This run uses the IHP SG13G2 PDK with a modified .lib file. The gates' delay, capacitance and power values were changed, so the results differ from those of the original IHP SG13G2. The other PDK files (.lef, .gds, wire RC) are unchanged.

[src/rtl/uartcon_pkg.sv]
// Shared definitions for the UART transmit arbiter: state encoding, byte width
// and the round-robin successor helper.
package uartcon_pkg;

  localparam int UART_BYTE_W = 8;

  typedef enum logic [1:0] {
    S_IDLE = 2'd0,
    S_LOAD = 2'd1,
    S_LOCK = 2'd2
  } arb_state_e;

  // Next index after idx in a ring of n entries.
  function automatic int rr_next(input int idx, input int n);
    if (idx >= n - 1) begin
      return 0;
    end else begin
      return idx + 1;
    end
  endfunction

endpackage

[src/rtl/uartcon_rr_pick.sv]
// Combinational round-robin selector: first set bit of req searching upward
// from ptr with wrap at NREQ-1.
module uartcon_rr_pick #(
  parameter int NREQ = 4,
  parameter int IDW  = 2
) (
  input  logic [NREQ-1:0] req,
  input  logic [IDW-1:0]  ptr,
  output logic [IDW-1:0]  winner,
  output logic            any_valid
);

  localparam logic [IDW:0] NREQ_W = (IDW + 1)'(NREQ);

  logic [IDW:0]   sum_s;
  logic [IDW-1:0] idx_s;

  // Scan from the farthest offset down so the nearest valid offset is written last
  always_comb begin
    winner    = '0;
    sum_s     = '0;
    idx_s     = '0;
    any_valid = |req;
    for (int k = NREQ - 1; k >= 0; k--) begin
      sum_s  = {1'b0, ptr} + (IDW + 1)'(k);
      sum_s  = (sum_s >= NREQ_W) ? (sum_s - NREQ_W) : sum_s;
      idx_s  = sum_s[IDW-1:0];
      winner = req[idx_s] ? idx_s : winner;
    end
  end

endmodule

[src/rtl/uartcon_tx_arb.sv]
// Round-robin, packet-locking arbiter in front of a UART byte transmitter.
// Optional lock timeout enabled by defining UARTCON_TX_ARB_TIMEOUT_EN.
module uartcon_tx_arb
  import uartcon_pkg::*;
#(
  parameter int  NREQ           = 4,
  parameter int  TIMEOUT_CYCLES = 1024,
  localparam int IDW            = (NREQ > 1) ? $clog2(NREQ) : 1
) (
  input  logic                        clk,
  input  logic                        rst,
  input  logic [NREQ-1:0]             req_valid,
  input  logic [UART_BYTE_W*NREQ-1:0] req_data,
  input  logic [NREQ-1:0]             req_last,
  output logic [NREQ-1:0]             req_ready,
  output logic                        tx_valid,
  output logic [UART_BYTE_W-1:0]      tx_data,
  input  logic                        tx_load,
  output logic [IDW-1:0]              grant_id,
  output logic                        busy,
  output logic                        timeout_err
);

  arb_state_e             state_q, state_d;
  logic                   tx_valid_q, tx_valid_d;
  logic [UART_BYTE_W-1:0] tx_data_q, tx_data_d;
  logic [IDW-1:0]         grant_id_q, grant_id_d;
  logic [IDW-1:0]         rr_ptr_q, rr_ptr_d;
  logic                   last_q, last_d;
  logic                   busy_q;
  logic                   timeout_err_q, timeout_err_d;

  logic [IDW-1:0]         pick_id_s, sel_id_s;
  logic                   pick_any_s, accept_s, sel_last_s, tmo_hit_s;
  logic [NREQ-1:0]        ready_s;
  logic [UART_BYTE_W-1:0] sel_byte_s;

  uartcon_rr_pick #(.NREQ(NREQ), .IDW(IDW)) u_pick (
    .req       (req_valid),
    .ptr       (rr_ptr_q),
    .winner    (pick_id_s),
    .any_valid (pick_any_s)
  );

  // Decide which requester may hand over a byte this cycle and mux its data
  always_comb begin
    ready_s    = '0;
    sel_id_s   = grant_id_q;
    sel_byte_s = '0;
    sel_last_s = 1'b0;
    case (state_q)
      S_IDLE: begin
        sel_id_s           = pick_id_s;
        ready_s[pick_id_s] = pick_any_s;
      end
      S_LOCK:  ready_s[grant_id_q] = req_valid[grant_id_q];
      default: ready_s = '0;
    endcase
    for (int i = 0; i < NREQ; i++) begin
      sel_byte_s = (sel_id_s == IDW'(i)) ? req_data[i*UART_BYTE_W +: UART_BYTE_W] : sel_byte_s;
      sel_last_s = (sel_id_s == IDW'(i)) ? req_last[i] : sel_last_s;
    end
  end

  assign accept_s = |ready_s;

`ifdef UARTCON_TX_ARB_TIMEOUT_EN
  localparam int CNT_W = $clog2(TIMEOUT_CYCLES + 1);

  logic [CNT_W-1:0] tmo_cnt_q, tmo_cnt_d;

  // A waiting byte always beats the terminal count
  assign tmo_hit_s = (state_q == S_LOCK) && !accept_s &&
                     (tmo_cnt_q == CNT_W'(TIMEOUT_CYCLES - 1));

  // Count idle cycles spent inside a locked packet
  always_comb begin
    if ((state_q == S_LOCK) && !accept_s) begin
      tmo_cnt_d = tmo_cnt_q + CNT_W'(1);
    end else begin
      tmo_cnt_d = '0;
    end
  end

  // Lock idle counter register
  always_ff @(posedge clk) begin
    if (rst) begin
      tmo_cnt_q <= '0;
    end else begin
      tmo_cnt_q <= tmo_cnt_d;
    end
  end
`else
  assign tmo_hit_s = 1'b0;
`endif

  // Arbitration FSM next state
  always_comb begin
    state_d       = state_q;
    tx_valid_d    = tx_valid_q;
    tx_data_d     = tx_data_q;
    grant_id_d    = grant_id_q;
    last_d        = last_q;
    rr_ptr_d      = rr_ptr_q;
    timeout_err_d = 1'b0;
    case (state_q)
      S_IDLE, S_LOCK: begin
        if (accept_s) begin
          tx_data_d  = sel_byte_s;
          tx_valid_d = 1'b1;
          grant_id_d = sel_id_s;
          last_d     = sel_last_s;
          state_d    = S_LOAD;
        end else if (tmo_hit_s) begin
          timeout_err_d = 1'b1;
          rr_ptr_d      = IDW'(rr_next(int'(grant_id_q), NREQ));
          state_d       = S_IDLE;
        end else begin
          state_d = state_q;
        end
      end
      S_LOAD: begin
        if (tx_load) begin
          tx_valid_d = 1'b0;
          if (last_q) begin
            rr_ptr_d = IDW'(rr_next(int'(grant_id_q), NREQ));
            state_d  = S_IDLE;
          end else begin
            state_d = S_LOCK;
          end
        end else begin
          tx_valid_d = 1'b1;
        end
      end
      default: state_d = S_IDLE;
    endcase
  end

  // State and registered outputs
  always_ff @(posedge clk) begin
    if (rst) begin
      state_q       <= S_IDLE;
      tx_valid_q    <= 1'b0;
      tx_data_q     <= '0;
      grant_id_q    <= '0;
      last_q        <= 1'b0;
      rr_ptr_q      <= '0;
      busy_q        <= 1'b0;
      timeout_err_q <= 1'b0;
    end else begin
      state_q       <= state_d;
      tx_valid_q    <= tx_valid_d;
      tx_data_q     <= tx_data_d;
      grant_id_q    <= grant_id_d;
      last_q        <= last_d;
      rr_ptr_q      <= rr_ptr_d;
      busy_q        <= (state_d != S_IDLE);
      timeout_err_q <= timeout_err_d;
    end
  end

  assign req_ready   = ready_s;
  assign tx_valid    = tx_valid_q;
  assign tx_data     = tx_data_q;
  assign grant_id    = grant_id_q;
  assign busy        = busy_q;
  assign timeout_err = timeout_err_q;

endmodule

[config.mk]
export PLATFORM = ihp-sg13g2
export DESIGN_NAME = uartcon_tx_arb
export DESIGN_NICKNAME = d
export VERILOG_FILES = /design/src/rtl/uartcon_pkg.sv /design/src/rtl/uartcon_rr_pick.sv /design/src/rtl/uartcon_tx_arb.sv
export SDC_FILE = /design/constraint.sdc
export NUM_CORES = 1
export LEC_CHECK = 0
export BUFFER_PORTS_ARGS = -buffer_cell sg13g2_buf_4
export CORE_MARGIN = 22
export CORE_UTILIZATION = 56
export CTS_CLUSTER_SIZE = 5
export DETAILED_ROUTE_END_ITERATION = 6
export HOLD_SLACK_MARGIN = 0.08
export LIB_FILES = /design/modified/sg13g2_stdcell_typ_1p20V_25C.lib
export MAX_ROUTING_LAYER = Metal4
export PLACE_DENSITY = 0.85
export SYNTH_ARGS = -nofsm -noshare
export SYNTH_HDL_FRONTEND = slang
export SYNTH_SLANG_ARGS = --single-unit
[constraint.sdc]
create_clock -name clk -period 2.4 [get_ports clk]
set_input_delay 0.24 -clock clk [delete_from_list [all_inputs] [get_ports clk]]
set_output_delay 0.24 -clock clk [all_outputs]
set_load 0.01 [all_outputs]
[ihp-sg13g2_excerpts/config.mk]
# Excerpt of ihp-sg13g2/config.mk
# The design's config.mk overrides what is set with ?=.
export DONT_USE_CELLS += \
sg13g2_lgcp_1 \
sg13g2_sighold \
sg13g2_slgcp_1 \
sg13g2_dfrbp_2
export IO_PLACER_V ?= Metal2
export IO_PLACER_H ?= Metal3
export CORE_MARGIN ?= 17.5
export PLACE_DENSITY ?= 0.65
export MIN_ROUTING_LAYER    ?= Metal2
export MAX_ROUTING_LAYER    ?= Metal5
[ihp-sg13g2_excerpts/tech.lef]
# Excerpt of ihp-sg13g2/lef/sg13g2_tech.lef
LAYER Metal1
  TYPE ROUTING ;
  DIRECTION HORIZONTAL ;
  PITCH 0.42 ;
  WIDTH 0.16 ;
END Metal1
LAYER Metal2
  TYPE ROUTING ;
  DIRECTION VERTICAL ;
  PITCH 0.48 ;
  WIDTH 0.20 ;
END Metal2
LAYER Metal3
  TYPE ROUTING ;
  DIRECTION HORIZONTAL ;
  PITCH 0.42 ;
  WIDTH 0.20 ;
END Metal3
LAYER Metal4
  TYPE ROUTING ;
  DIRECTION VERTICAL ;
  PITCH 0.48 ;
  WIDTH 0.20 ;
END Metal4
LAYER Metal5
  TYPE ROUTING ;
  DIRECTION HORIZONTAL ;
  PITCH 0.42 ;
  WIDTH 0.20 ;
END Metal5
# Excerpt of ihp-sg13g2/lef/sg13g2_stdcell.lef
SITE CoreSite
  CLASS CORE ;
  SIZE 0.48 BY 3.78 ;
END CoreSite
[ihp-sg13g2_excerpts/setRC.tcl]
# Excerpt of ihp-sg13g2/setRC.tcl
# kohm/um and pF/um, for estimates until the routed wires are extracted.
set_layer_rc -layer Metal2 -resistance 2.53519E-03 -capacitance 1.69121E-04
set_layer_rc -layer Metal3 -resistance 1.54329E-03 -capacitance 1.82832E-04
set_layer_rc -layer Metal4 -resistance 6.31424E-04 -capacitance 1.66454E-04
set_layer_rc -layer Metal5 -resistance 6.84051E-04 -capacitance 8.57431E-05
set_wire_rc -signal -resistance 2.07259E-03 -capacitance 1.73072E-04
set_wire_rc -clock -resistance 2.48603E-03 -capacitance 1.44812E-04
[ihp-sg13g2_excerpts/modified/cells.lib]
/* modified .lib (not the original values) */
/* An excerpt, not the whole library; the values are the modified ones that the flow read. It holds,
   for a selection of cell families, the type with the most instances after synthesis of run 1. Some
   cells of the worst setup path after layout of run 1 are included. Delay tables are given for some
   arcs of that path, cut to the rows and columns near its slews and loads. Where several tables fit
   an arc's edges, the slowest sets its delay; tables that set no delay on this path are left out.
   Further tables are examples, with their first few index points only. Other cells, attributes and
   tables are omitted. */
/* /design/modified/sg13g2_stdcell_typ_1p20V_25C.lib (modified) */
library (sg13g2_stdcell_typ_1p20V_25C) {
  delay_model : table_lookup;
  capacitive_load_unit (1,pf);
  leakage_power_unit : "1pW";
  time_unit : "1ns";
  voltage_unit : "1V";
  input_threshold_pct_fall : 50;
  input_threshold_pct_rise : 50;
  nom_voltage : 1.2;
  output_threshold_pct_fall : 50;
  output_threshold_pct_rise : 50;
  slew_lower_threshold_pct_fall : 20;
  slew_lower_threshold_pct_rise : 20;
  slew_upper_threshold_pct_fall : 80;
  slew_upper_threshold_pct_rise : 80;
  power_lut_template (POWER_7x7ds1) {
    variable_1 : input_transition_time;
    variable_2 : total_output_net_capacitance;
  }
  lu_table_template (TIMING_DELAY_7x7ds1) {
    variable_1 : input_net_transition;
    variable_2 : total_output_net_capacitance;
  }
  power_lut_template (passive_POWER_7x1ds1) {
    variable_1 : input_transition_time;
  }
  cell (sg13g2_a221oi_1) {
    area : 14.5152;
    pin (Y) {
      direction : "output";
      function : "!((A1*A2)+(B1*B2)+C1)";
      max_capacitance : 0.3;
      timing () {
        related_pin : "B2";
        timing_sense : negative_unate;
        timing_type : combinational;
        when : "(A1 * !A2 * B1 * !C1)";
        cell_fall (TIMING_DELAY_7x7ds1) {
          index_1 ("0.0966, 0.174, 0.3294");
          index_2 ("0.001, 0.0234");
          values ( \
            "0.0808069, 0.183941", \
            "0.101429, 0.216873", \
            "0.130668, 0.27142" \
          );
        }
      }
    }
    pin (A1) {
      direction : "input";
      capacitance : 0.00278856;
    }
    pin (A2) {
      direction : "input";
      capacitance : 0.00282232;
    }
    pin (B1) {
      direction : "input";
      capacitance : 0.00274906;
    }
    pin (B2) {
      direction : "input";
      capacitance : 0.00283935;
    }
    pin (C1) {
      direction : "input";
      capacitance : 0.00268455;
    }
  }
  cell (sg13g2_a22oi_1) {
    area : 10.8486;
    cell_leakage_power : 254.123;
    pin (Y) {
      direction : "output";
      function : "!((A1*A2)+(B1*B2))";
      max_capacitance : 0.3;
      internal_power () {
        related_pin : "B2";
        rise_power (POWER_7x7ds1) {
          index_1 ("0.0186, 0.0966");
          index_2 ("0.001, 0.0234");
          values ( \
            "0.00242259, 0.00265135", \
            "0.00217468, 0.00243967" \
          );
        }
      }
    }
    pin (A1) {
      direction : "input";
      capacitance : 0.00291739;
    }
    pin (A2) {
      direction : "input";
      capacitance : 0.00290995;
    }
    pin (B1) {
      direction : "input";
      capacitance : 0.0028556;
    }
    pin (B2) {
      direction : "input";
      capacitance : 0.00283447;
    }
  }
  cell (sg13g2_and2_1) {
    area : 9.072;
    cell_leakage_power : 280.724;
    pin (X) {
      direction : "output";
      function : "(A*B)";
      max_capacitance : 0.3;
      timing () {
        related_pin : "A";
        timing_sense : positive_unate;
        timing_type : combinational;
        cell_rise (TIMING_DELAY_7x7ds1) {
          index_1 ("0.0186, 0.0966, 0.174");
          index_2 ("0.001, 0.0234");
          values ( \
            "0.0735902, 0.149941", \
            "0.109321, 0.186752", \
            "0.132768, 0.211116" \
          );
        }
      }
    }
    pin (A) {
      direction : "input";
      capacitance : 0.00361044;
    }
    pin (B) {
      direction : "input";
      capacitance : 0.00360129;
    }
  }
  cell (sg13g2_buf_1) {
    area : 7.2576;
    cell_leakage_power : 184.229;
    pin (X) {
      direction : "output";
      function : "A";
      max_capacitance : 0.3;
    }
    pin (A) {
      direction : "input";
      capacitance : 0.00262553;
    }
  }
  cell (sg13g2_buf_4) {
    area : 14.5152;
    pin (X) {
      direction : "output";
      function : "A";
      max_capacitance : 1.2;
      timing () {
        related_pin : "A";
        timing_sense : positive_unate;
        timing_type : combinational;
        cell_rise (TIMING_DELAY_7x7ds1) {
          index_1 ("0.0186, 0.0966, 0.174");
          index_2 ("0.001, 0.0936, 0.156");
          values ( \
            "0.0878697, 0.181625, 0.236213", \
            "0.139577, 0.234799, 0.289102", \
            "0.176166, 0.274454, 0.328548" \
          );
        }
      }
    }
    pin (A) {
      direction : "input";
      capacitance : 0.00429449;
    }
  }
  cell (sg13g2_dfrbpq_1) {
    area : 48.9888;
    cell_leakage_power : 694.302;
    pin (Q) {
      direction : "output";
      function : "IQ";
      max_capacitance : 0.3;
      timing () {
        related_pin : "CLK";
        timing_sense : non_unate;
        timing_type : rising_edge;
        cell_rise (TIMING_DELAY_7x7ds1) {
          index_1 ("0.0186, 0.0966, 0.174");
          index_2 ("0.001, 0.0234, 0.039");
          values ( \
            "0.171943, 0.243712, 0.291359", \
            "0.213271, 0.285672, 0.333447", \
            "0.241507, 0.313775, 0.361538" \
          );
        }
      }
    }
    pin (CLK) {
      direction : "input";
      capacitance : 0.00268659;
      internal_power () {
        rise_power (passive_POWER_7x1ds1) {
          index_1 ("0.0186, 0.0966, 0.174");
          values ( \
            "0.00563387, 0.00543685, 0.00545032" \
          );
        }
      }
    }
    pin (D) {
      direction : "input";
      capacitance : 0.00137703;
    }
    pin (RESET_B) {
      direction : "input";
      capacitance : 0.00493406;
    }
    ff (IQ,IQN) {
      clear : "RESET_B'";
      clocked_on : "CLK";
      next_state : "D";
    }
  }
  cell (sg13g2_inv_1) {
    area : 5.4432;
    cell_leakage_power : 66.7834;
    pin (Y) {
      direction : "output";
      function : "!(A)";
      max_capacitance : 0.3;
      timing () {
        related_pin : "A";
        timing_sense : negative_unate;
        timing_type : combinational;
        cell_fall (TIMING_DELAY_7x7ds1) {
          index_1 ("0.0966, 0.174, 0.3294");
          index_2 ("0.001, 0.0234");
          values ( \
            "0.0607168, 0.18031", \
            "0.0771224, 0.232399", \
            "0.0978712, 0.310345" \
          );
        }
      }
    }
    pin (A) {
      direction : "input";
      capacitance : 0.00410045;
    }
  }
  cell (sg13g2_mux4_1) {
    area : 38.1024;
    cell_leakage_power : 511.473;
    pin (X) {
      direction : "output";
      function : "(A0*(!S0*!S1))+(A1*(S0*!S1))+(A2*(!S0*S1))+(A3*(S0*S1))";
      max_capacitance : 0.3;
      timing () {
        related_pin : "A0";
        timing_sense : positive_unate;
        timing_type : combinational;
        cell_rise (TIMING_DELAY_7x7ds1) {
          index_1 ("0.0186, 0.0966, 0.174");
          index_2 ("0.001, 0.0234");
          values ( \
            "0.18699, 0.295358", \
            "0.231807, 0.340358", \
            "0.269284, 0.379124" \
          );
        }
      }
      internal_power () {
        related_pin : "S1";
        rise_power (POWER_7x7ds1) {
          index_1 ("0.0186, 0.0966");
          index_2 ("0.001, 0.0234, 0.039");
          values ( \
            "0.006321, 0.00657532, 0.00661416", \
            "0.00657039, 0.00687843, 0.00689866" \
          );
        }
      }
    }
    pin (A0) {
      direction : "input";
      capacitance : 0.0028937;
    }
    pin (A1) {
      direction : "input";
      capacitance : 0.00287013;
    }
    pin (A2) {
      direction : "input";
      capacitance : 0.00289229;
    }
    pin (A3) {
      direction : "input";
      capacitance : 0.00295652;
    }
    pin (S0) {
      direction : "input";
      capacitance : 0.00857873;
    }
    pin (S1) {
      direction : "input";
      capacitance : 0.00521877;
    }
  }
  cell (sg13g2_nand2b_1) {
    area : 9.072;
    cell_leakage_power : 168.49;
    pin (Y) {
      direction : "output";
      function : "!(!A_N*B)";
      max_capacitance : 0.3;
      timing () {
        related_pin : "A_N";
        timing_sense : positive_unate;
        timing_type : combinational;
        cell_rise (TIMING_DELAY_7x7ds1) {
          index_1 ("0.0186, 0.0966, 0.174");
          index_2 ("0.001, 0.0234, 0.039");
          values ( \
            "0.0593825, 0.134022, 0.183636", \
            "0.0974029, 0.172693, 0.22252", \
            "0.121381, 0.19736, 0.247109" \
          );
        }
      }
    }
    pin (A_N) {
      direction : "input";
      capacitance : 0.00280272;
    }
    pin (B) {
      direction : "input";
      capacitance : 0.00378171;
    }
  }
  cell (sg13g2_nor2_1) {
    area : 7.2576;
    cell_leakage_power : 142.628;
    pin (Y) {
      direction : "output";
      function : "!(A+B)";
      max_capacitance : 0.3;
    }
    pin (A) {
      direction : "input";
      capacitance : 0.00422655;
    }
    pin (B) {
      direction : "input";
      capacitance : 0.00405749;
    }
  }
  cell (sg13g2_nor2b_1) {
    area : 9.072;
    pin (Y) {
      direction : "output";
      function : "!(A+!B_N)";
      max_capacitance : 0.3;
      timing () {
        related_pin : "B_N";
        timing_sense : positive_unate;
        timing_type : combinational;
        cell_rise (TIMING_DELAY_7x7ds1) {
          index_1 ("0.0186, 0.0966");
          index_2 ("0.001, 0.0234");
          values ( \
            "0.116463, 0.329182", \
            "0.170795, 0.383916" \
          );
        }
      }
    }
    pin (A) {
      direction : "input";
      capacitance : 0.00406364;
    }
    pin (B_N) {
      direction : "input";
      capacitance : 0.00314964;
    }
  }
  cell (sg13g2_o21ai_1) {
    area : 9.072;
    cell_leakage_power : 195.026;
    pin (Y) {
      direction : "output";
      function : "!((A1+A2)*B1)";
      max_capacitance : 0.3;
      timing () {
        related_pin : "B1";
        timing_sense : negative_unate;
        timing_type : combinational;
        when : "(!A1 * A2)";
        cell_rise (TIMING_DELAY_7x7ds1) {
          index_1 ("0.0186, 0.0966, 0.174");
          index_2 ("0.001, 0.0234");
          values ( \
            "0.0327641, 0.129829", \
            "0.06249, 0.18407", \
            "0.0781404, 0.229313" \
          );
        }
      }
    }
    pin (A1) {
      direction : "input";
      capacitance : 0.00330412;
    }
    pin (A2) {
      direction : "input";
      capacitance : 0.00327379;
    }
    pin (B1) {
      direction : "input";
      capacitance : 0.00314544;
    }
  }
  cell (sg13g2_or2_1) {
    area : 9.072;
    cell_leakage_power : 113.746;
    pin (X) {
      direction : "output";
      function : "(A+B)";
      max_capacitance : 0.3;
    }
    pin (A) {
      direction : "input";
      capacitance : 0.00237;
    }
    pin (B) {
      direction : "input";
      capacitance : 0.00220524;
    }
  }
  cell (sg13g2_or2_2) {
    area : 10.8864;
    pin (X) {
      direction : "output";
      function : "(A+B)";
      max_capacitance : 0.6;
      timing () {
        related_pin : "B";
        timing_sense : positive_unate;
        timing_type : combinational;
        cell_fall (TIMING_DELAY_7x7ds1) {
          index_1 ("0.0966, 0.174");
          index_2 ("0.001, 0.0468");
          values ( \
            "0.274834, 0.420616", \
            "0.326553, 0.474952" \
          );
        }
      }
    }
    pin (A) {
      direction : "input";
      capacitance : 0.00235785;
    }
    pin (B) {
      direction : "input";
      capacitance : 0.00219228;
    }
  }
  cell (sg13g2_tiehi) {
    area : 7.2576;
    cell_leakage_power : 92.9058;
    pin (L_HI) {
      direction : "output";
      function : "1";
    }
  }
  cell (sg13g2_xnor2_1) {
    area : 14.5152;
    cell_leakage_power : 212.296;
    pin (Y) {
      direction : "output";
      function : "!(A^B)";
      max_capacitance : 0.3;
      timing () {
        related_pin : "A";
        timing_sense : non_unate;
        timing_type : combinational;
        cell_rise (TIMING_DELAY_7x7ds1) {
          index_1 ("0.0186, 0.0966");
          index_2 ("0.001, 0.0234");
          values ( \
            "0.0587478, 0.201328", \
            "0.0884928, 0.23607" \
          );
        }
      }
    }
    pin (A) {
      direction : "input";
      capacitance : 0.00770185;
    }
    pin (B) {
      direction : "input";
      capacitance : 0.00697098;
    }
  }
}
(results with the modified .lib)
Use of the excerpt's cells after synthesis of run 1
- cells by type (library cell ; number ; total area (µm²)):
    a22oi_1 ; 18 ; 195.3
    dfrbpq_1 ; 17 ; 832.8
    inv_1 ; 15 ; 81.6
    a221oi_1 ; 11 ; 159.7
    mux4_1 ; 10 ; 381.0
    and2_1 ; 10 ; 90.7
    or2_1 ; 10 ; 90.7
    nor2_1 ; 9 ; 65.3
    nand2b_1 ; 8 ; 72.6
    buf_1 ; 7 ; 50.8
    nor2b_1 ; 4 ; 36.3
    o21ai_1 ; 4 ; 36.3
    or2_2 ; 2 ; 21.8
    buf_4 ; 1 ; 14.5
    xnor2_1 ; 1 ; 14.5
    tiehi ; 1 ; 7.3
    types not in the excerpt (14) ; 46 ; 517.1
    all cells ; 174 ; 2668.3

Cell delays on the worst setup path of the routed design of run 1
With extracted wires. A load is pins plus wire; the timer also models wire resistance, so a delay can differ from the table's value at that load.
- path kind: input-to-output
- arrival at the input port: 0.2400 ns
- arcs (library cell ; timing arc ; edges ; wire delay to the input (ns) ; slew at the input (ns) ; load capacitance (pF) ; cell delay (ns) ; output arrival (ns)):
    buf_4 ; A to X ; rise to rise ; 0.0001 ; 0.0002 ; 0.0343 ; 0.1090 ; 0.3491
    nor2b_1 ; B_N to Y ; rise to rise ; 0.0004 ; 0.0602 ; 0.0084 ; 0.2160 ; 0.5654
    a221oi_1 ; B2 to Y ; rise to fall ; 0.0001 ; 0.1427 ; 0.0110 ; 0.1425 ; 0.7081
    or2_2 ; B to X ; fall to fall ; 0.0002 ; 0.1123 ; 0.0375 ; 0.4014 ; 1.1097
    nor3_2 ; A to Y ; fall to rise ; 0.0004 ; 0.1601 ; 0.0084 ; 0.2288 ; 1.3389
    inv_1 ; A to Y ; rise to fall ; 0.0001 ; 0.1747 ; 0.0040 ; 0.0984 ; 1.4374
    o21ai_1 ; B1 to Y ; fall to rise ; 0.0000 ; 0.0684 ; 0.0085 ; 0.0896 ; 1.5270
    buf_4 ; A to X ; rise to rise ; 0.0001 ; 0.1535 ; 0.0139 ; 0.1800 ; 1.7071
- arrival time: 1.7073 ns
- required time: 2.1600 ns
- path slack: 0.4527 ns

(results with the modified .lib)
==> results of run 1 <==
[layer usage]
metal / vias up / track usage, % / wire length, um
Metal1: 815 / - / -
Metal2: 785 / 20.8 / 3560
Metal3: 105 / 13.1 / 3420
Metal4: 0 / 0.116 / 450
Metal5: - / - / 0
[area by class of cell]
type	count	area, um^2
clock buffers	8	72.6
multi-input cells	129	1650
fillers	193	969
tie cells	18	131
inverters	15	81.6
repair buffers	71	936
flip-flops and latches	17	833
[path summary, 6_finish.rpt]
kind | startpoint | endpoint | cells past startpoint
max reg2reg | state_q[1] | tx_data[2] | 5
min reg2reg | tx_data[0] | tx_data[0] | 2
min | rst | rr_ptr_q[1] | 2
max | req_valid[2] | req_ready[2] | 8
[layout by cell type, fill, tap and decap left out, drive strengths merged, types with 2 or more instances in the layout]
master / synthesis / final
a21oi: 11 / 11
a221oi: 11 / 11
a22oi: 18 / 18
and2: 10 / 10
buf: 11 / 79
dfrbpq: 17 / 17
inv: 15 / 15
mux2: 8 / 8
mux4: 10 / 10
nand2: 6 / 6
nand2b: 8 / 8
nand3: 5 / 5
nand3b: 2 / 2
nand4: 4 / 4
nor2: 10 / 10
nor2b: 4 / 4
nor3: 4 / 4
o21ai: 4 / 4
or2: 12 / 12
tiehi: 1 / 17
[power by group through the flow]
stage               clock network [mW]  registers, mW  logic, mW
global placement                     0          0.236      0.245
detailed placement                   0          0.236      0.251
CTS                              0.142          0.232      0.252
floorplan                            0          0.235      0.132
global route                     0.155          0.234      0.276
finish                           0.137          0.232      0.255
[state kept, by name, indices dropped and copies added, names as in the netlist]
| name | count |
|---|---|
| rr_ptr_q | 2 |
| busy | 1 |
| tx_data | 8 |
| grant_id | 2 |
| last_q | 1 |
| state_q | 2 |
| tx_valid | 1 |
[cell usage after synthesis (all sizes together), types with 2 or more instances]
library cell,number,area share (%)
buf,11,3.5
nor2b,4,1.4
nand4,4,1.6
or2,12,4.2
inv,15,3.1
nand2,6,1.8
a221oi,11,6.0
mux4,10,14
nor3,4,1.6
and2,10,3.4
o21ai,4,1.4
nand3b,2,0.95
nand3,5,1.7
a21oi,11,3.7
dfrbpq,17,31
a22oi,18,7.3
mux2,8,5.8
nand2b,8,2.7
nor2,10,2.9
[worst max-delay path: stages]
cell and delay (ps):
buf_4 110, nor2b_1 220, a221oi_1 140, or2_2 400, nor3_2 230, inv_1 100, o21ai_1 90, buf_4 180
[cell families after synthesis]
| family | Yosys count | synth area share, % |
|---|---|---|
| mux | 18 | 20.1 |
| simple gates | 65 | 22.2 |
| buf+inv | 26 | 6.53 |
| compound gates | 45 | 18.9 |
| flops | 17 | 31.2 |
| xor+xnor | 1 | 0.544 |
| other cells | 2 | 0.544 |
==> summary.md, run 1 <==
| Metric | Value |
|---|---|
| Flop pwr share | `37.1%` |
| Switching Fraction | `35.4%` |
| Later-pin clock latency in the skew report | `between 200 and 300 ps` |
| Status | `completed` |
| Vias in the first global route | `1713` |
| Placed insts | `250` |
| Mapped Area | `2670 um^2` |
| First-pass GRT wire length | `11400 um` |
| Gr usage total | `11.5%` |
| Num tapcells | `0` |
| Final ANT Viol Nets | `0` |
| Placer Congestion | `0.697` |
| Hold Worst Slack | `roughly 170 ps` |
| P per Cell Area | `169 nW/um^2` |
| Post-Layout Cell Count | `258` |
| Syn. warnings | `1` |
| Initial drt markers | `136` |
| Sequential area share after synthesis | `31.2%` |
| CTS Hold Buffers Added | `0` |
| Setup crit end kind | `output port` |
| Worst setup SP type | `input port` |
| Mean area per synthesized cell | `~15 um^2` |
| Vias per cell | `roughly 6.6` |
| TritonCTS clock tree | `done` |
| Fin util | `79.3%` |
| Crit Path Class | `in2out` |
| Critical path data required time | `~2200 ps` |
| Comb pwr share | `40.9%` |
| Slew margin rel. | `about 77%` |
| Diode count | `0` |
| Core Box Area | `4670 um^2` |
| Clock transition at path regs | `about 70 ps` |
| Root Driver | `buf_2` |
| # DRC | `0` |
| Setup ws final | `453 ps` |
| Grt ovf | `0` |
| Number of max-cap violations | `0` |
| Final min period | `between 1500 and 2000 ps` |
| Port Buffers | `58` |
| Tcrit/Tclk final | `81.1%` |
| Hold/Removal Path Class | `in2reg` |
| Clock Skews | `24.7 ps` |
| H-tree depth | `2` |
| Largest net degree at the start of global routing | `9` |
| TritonRoute pass-1 iters | `4` |
| Final Hold Fails | `0` |
| Mapped Cells | `174` |
| CTS resizes | `0` |
| Via count | `around 1700` |
| Initial Util | `57.1%` |
| Power share of the clock group | `21.9%` |
| Leak | `141 nW` |
| Max-fanout violation count | `0` |
| P_sw | `0.221 mW` |
| Maximum net fanout on the critical path | `7` |
| Cell Int Power | `0.403 mW` |
| Worst-margin pin slew | `about 580 ps` |
| R2R setup slack | `470 ps` |
| Final instance area | `approximately 3700 um^2` |
| Drt wl/cell | `28.8 um` |
| Layout area overhead | `38.7%` |
| Share of layout cells above drive strength 1 | `between 20 and 30%` |
| Cell variety after synth | `30` |
| Power Total | `about 0.62 mW` |
| CTS buffer count | `5` |
| Max-slew violations | `0` |
| Synth Register Bits | `17` |
| # rows | `18` |
| CTS Sinks | `17` |
| Dpl cell area | `3630 um^2` |
| Die footprint | `12800 um^2` |
| Final WL | `7430 um` |
| # setup viols final | `0` |
| Initial antenna violation count | `0` |
| Fmax | `between 0.5 and 0.6 GHz` |
| RSZ-0062 raised after global routing | `false` |
| Primary FF master, synth | `dfrbpq_1` |
| Crit path DAT | `1710 ps` |
| TNS Setup | `0 ps` |
| Ports | `60` |
| Worst vdd ir | `about 0.0014 V` |
| Post-layout nets | `300` |
| Die W | `113 um` |
| Die height | `113 um` |
| Dpl ws | `321 ps` |
| Post-CTS Setup Bufs | `0` |
| HPWL Detailed | `6150 um` |
| Clock tree buffer depth | `2` |
(Power assumes the default switching activity.)
==> inputs of run 2 (changes only) <==
--- a/config.mk
+++ b/config.mk
@@ -6,14 +6,15 @@
 export NUM_CORES = 1
 export LEC_CHECK = 0
 export BUFFER_PORTS_ARGS = -buffer_cell sg13g2_buf_4
+export CORE_ASPECT_RATIO = 1.25
 export CORE_MARGIN = 22
-export CORE_UTILIZATION = 56
+export CORE_UTILIZATION = 47
 export CTS_CLUSTER_SIZE = 5
 export DETAILED_ROUTE_END_ITERATION = 6
 export HOLD_SLACK_MARGIN = 0.08
 export LIB_FILES = /design/modified/sg13g2_stdcell_typ_1p20V_25C.lib
 export MAX_ROUTING_LAYER = Metal4
-export PLACE_DENSITY = 0.85
+export PLACE_DENSITY = 0.75
 export SYNTH_ARGS = -nofsm -noshare
 export SYNTH_HDL_FRONTEND = slang
 export SYNTH_SLANG_ARGS = --single-unit
==> constraint.sdc (replaced) <==
create_clock -name clk -period 1.7 [get_ports clk]
set_input_delay 0.17 -clock clk [delete_from_list [all_inputs] [get_ports clk]]
set_output_delay 0.17 -clock clk [all_outputs]
set_load 0.01 [all_outputs]
(results with the modified .lib)
==> summary.md, run 2 (same netlist as run 1, synthesis figures left out) <==
| Metric | Value |
|---|---|
| Status | `finished with violations` |
| Failing checks | `negative setup slack` |
| RSZ-0062 raised after global routing | `true` |
| Metal4 wire length | `542 um (+20%)` |
| # DRC | `0 (unchanged)` |
| Ports | `60 (unchanged)` |
| Via count | `1698 (-0.41%)` |
| Most frequent cells in the layout | `buf_4 (63), buf_1 (28), a22oi_1 (18), tiehi (17)` |
| Worst-path cell chain | `nand2b_1, a21oi_2, or2_2, nor3_2, inv_1, o21ai_1, buf_4` |
| Core Box Area | `5590 um^2 (+20%)` |
| Clock transition at path regs | `50 ps (-20 ps)` |
| HPWL Detailed | `6170 um (+0.37%)` |
| Die height | `128 um (+13%)` |
| Grt ovf | `0 (unchanged)` |
| Critical path data required time | `1530 ps (-630 ps)` |
| Worst-margin pin slew | `263 ps (-314 ps)` |
| CP peak stage delay | `320 ps (-80 ps)` |
| Hold/Removal Path Class | `in2reg` |
| Dpl ws | `-35.6 ps (-357 ps)` |
| Placed insts | `269 (+7.6%)` |
| TritonCTS clock tree | `done` |
| Crit-path slowest cell | `or2_2` |
| H-tree depth | `2 (unchanged)` |
| Worst vdd ir | `0.00278 V (+94%)` |
| R2R setup slack | `70 ps (-400 ps)` |
| Initial Util | `47.8% (-9.4 points)` |
| # rows | `22 (+4)` |
| Worst setup SP type | `register` |
| Placer Congestion | `0.655 (-6.0%)` |
| Vias per cell | `6.00 (-9.2%)` |
| Number of max-cap violations | `0 (unchanged)` |
| Gr usage total | `10.2% (-1.3 points)` |
| Diode count | `0 (unchanged)` |
| Post-Layout Cell Count | `283 (+9.7%)` |
| TritonRoute pass-1 iters | `4 (unchanged)` |
| Fin util | `71.2% (-8.0 points)` |
| Final min period | `1730 ps` |
| Die W | `111 um (-1.4%)` |
| Clock Skews | `7.60 ps (-17.1 ps)` |
| Maximum net fanout on the critical path | `5 (-2)` |
| Hold Worst Slack | `111 ps (-58.6 ps)` |
| Final instance area | `3980 um^2 (+7.5%)` |
| Initial drt markers | `116 (-15%)` |
| Max-fanout violation count | `0 (unchanged)` |
| Setup ws final | `-34.7 ps (-487 ps)` |
| Clock tree buffer depth | `2 (unchanged)` |
| Initial antenna violation count | `0 (unchanged)` |
| Layout area overhead | `49.2%` |
| Tcrit/Tclk final | `102%` |
| Max reg flops | `8 (unchanged)` |
| Metal3 wire len | `3060 um (-11%)` |
| Final Hold Fails | `0 (unchanged)` |
| CTS Sinks | `17 (unchanged)` |
| Commonest non-fill, non-tap cell in the layout | `buf_4` |
| Leak | `197 nW (+39%)` |
| Num tapcells | `0 (unchanged)` |
| Final WL | `7430 um (about the same)` |
| Fmax | `0.576 GHz` |
| Max-slew violations | `0 (unchanged)` |
| Share of layout cells above drive strength 1 | `33.2% (+3.8 points)` |
| Setup crit end kind | `output port` |
| CTS buffer count | `5 (unchanged)` |
| Final ANT Viol Nets | `0 (unchanged)` |
| Later-pin clock latency in the skew report | `250 ps (-20 ps)` |
| Vias in the first global route | `1721 (+0.47%)` |
| Port Buffers | `58 (unchanged)` |
| Power Total | `0.961 mW (+54%)` |
| Dpl cell area | `3790 um^2 (+4.5%)` |
| Top delay family on crit path | `simple AND/OR/NAND/NOR gates` |
| Crit path DAT | `1560 ps (-150 ps)` |
| TNS Setup | `-60.2 ps (-60.2 ps)` |
| P per Cell Area | `242 nW/um^2 (+43%)` |
| Crit Path Class | `reg2out` |
| Buf/Inv on CP | `2 (-1)` |
| Root Driver | `buf_4` |
| Largest net degree at the start of global routing | `9 (unchanged)` |
| Slew margin rel. | `89.5% (+13 points)` |
| # setup viols final | `2 (+2)` |
| Metal2 WL | `3830 um (+7.6%)` |
| First-pass GRT wire length | `11300 um (-0.18%)` |
| Fillcell total | `289 (+50%)` |
| Die footprint | `14300 um^2 (+12%)` |
| Post-layout nets | `325 (+8.3%)` |
| Drt wl/cell | `26.2 um (-8.9%)` |
## run 2: cell count changes in the layout (fill, tap and decap cells not counted), moves of 3 or more
cell	delta
buf_1	+15
dfrbpq_2	+3
dfrbpq_1	-3
buf_2	+3
buf_4	+5
## run 2: path summary, 6_finish.rpt
kind | from | endpoint | cells after the start
worst max-delay path | rr_ptr_q[0] | req_ready[2] | 7
worst min-delay path | rst | rr_ptr_q[0] | 2
worst max register to register | rr_ptr_q[0] | tx_data[3] | 8
worst min register to register | tx_data[1] | tx_data[1] | 2
## run 2: where the power goes
| part | switching (mW) | total [mW] | internal, mW |
|---|---|---|---|
| clock | 0.117 | 0.251 | 0.134 |
| sequential | 0.0260 | 0.331 | 0.305 |
| combinational | 0.182 | 0.379 | 0.198 |
| total | 0.324 | 0.961 | 0.637 |
## run 2: what timing repair did
action / CTS / global route
endpoints found under the hold margin: 0 / 0
endpoints found under the setup margin: 4 / 12
setup buffers: 4 / 2
resized for setup: 5 / 8
gates cloned: 0 / 0
pin swaps: 4 / 4
hold buffers: 0 / 0
## run 2: cell type report
type,count,area (um^2),area share (%)
tie,18,131,3.28
inverter,15,83.5,2.10
timing repair buffer,96,1160,29.3
multi-input combinational,129,1660,41.8
sequential,17,838,21.1
clock buffer,8,99.8,2.51
## run 2: per-layer routing
metal   up-vias  share of wire, %  GRT usage, %
Metal1      867                 -             -
Metal2      750                52          20.8
Metal5        -                 0             -
Metal4        0               7.3             0
Metal3       81                41          10.0
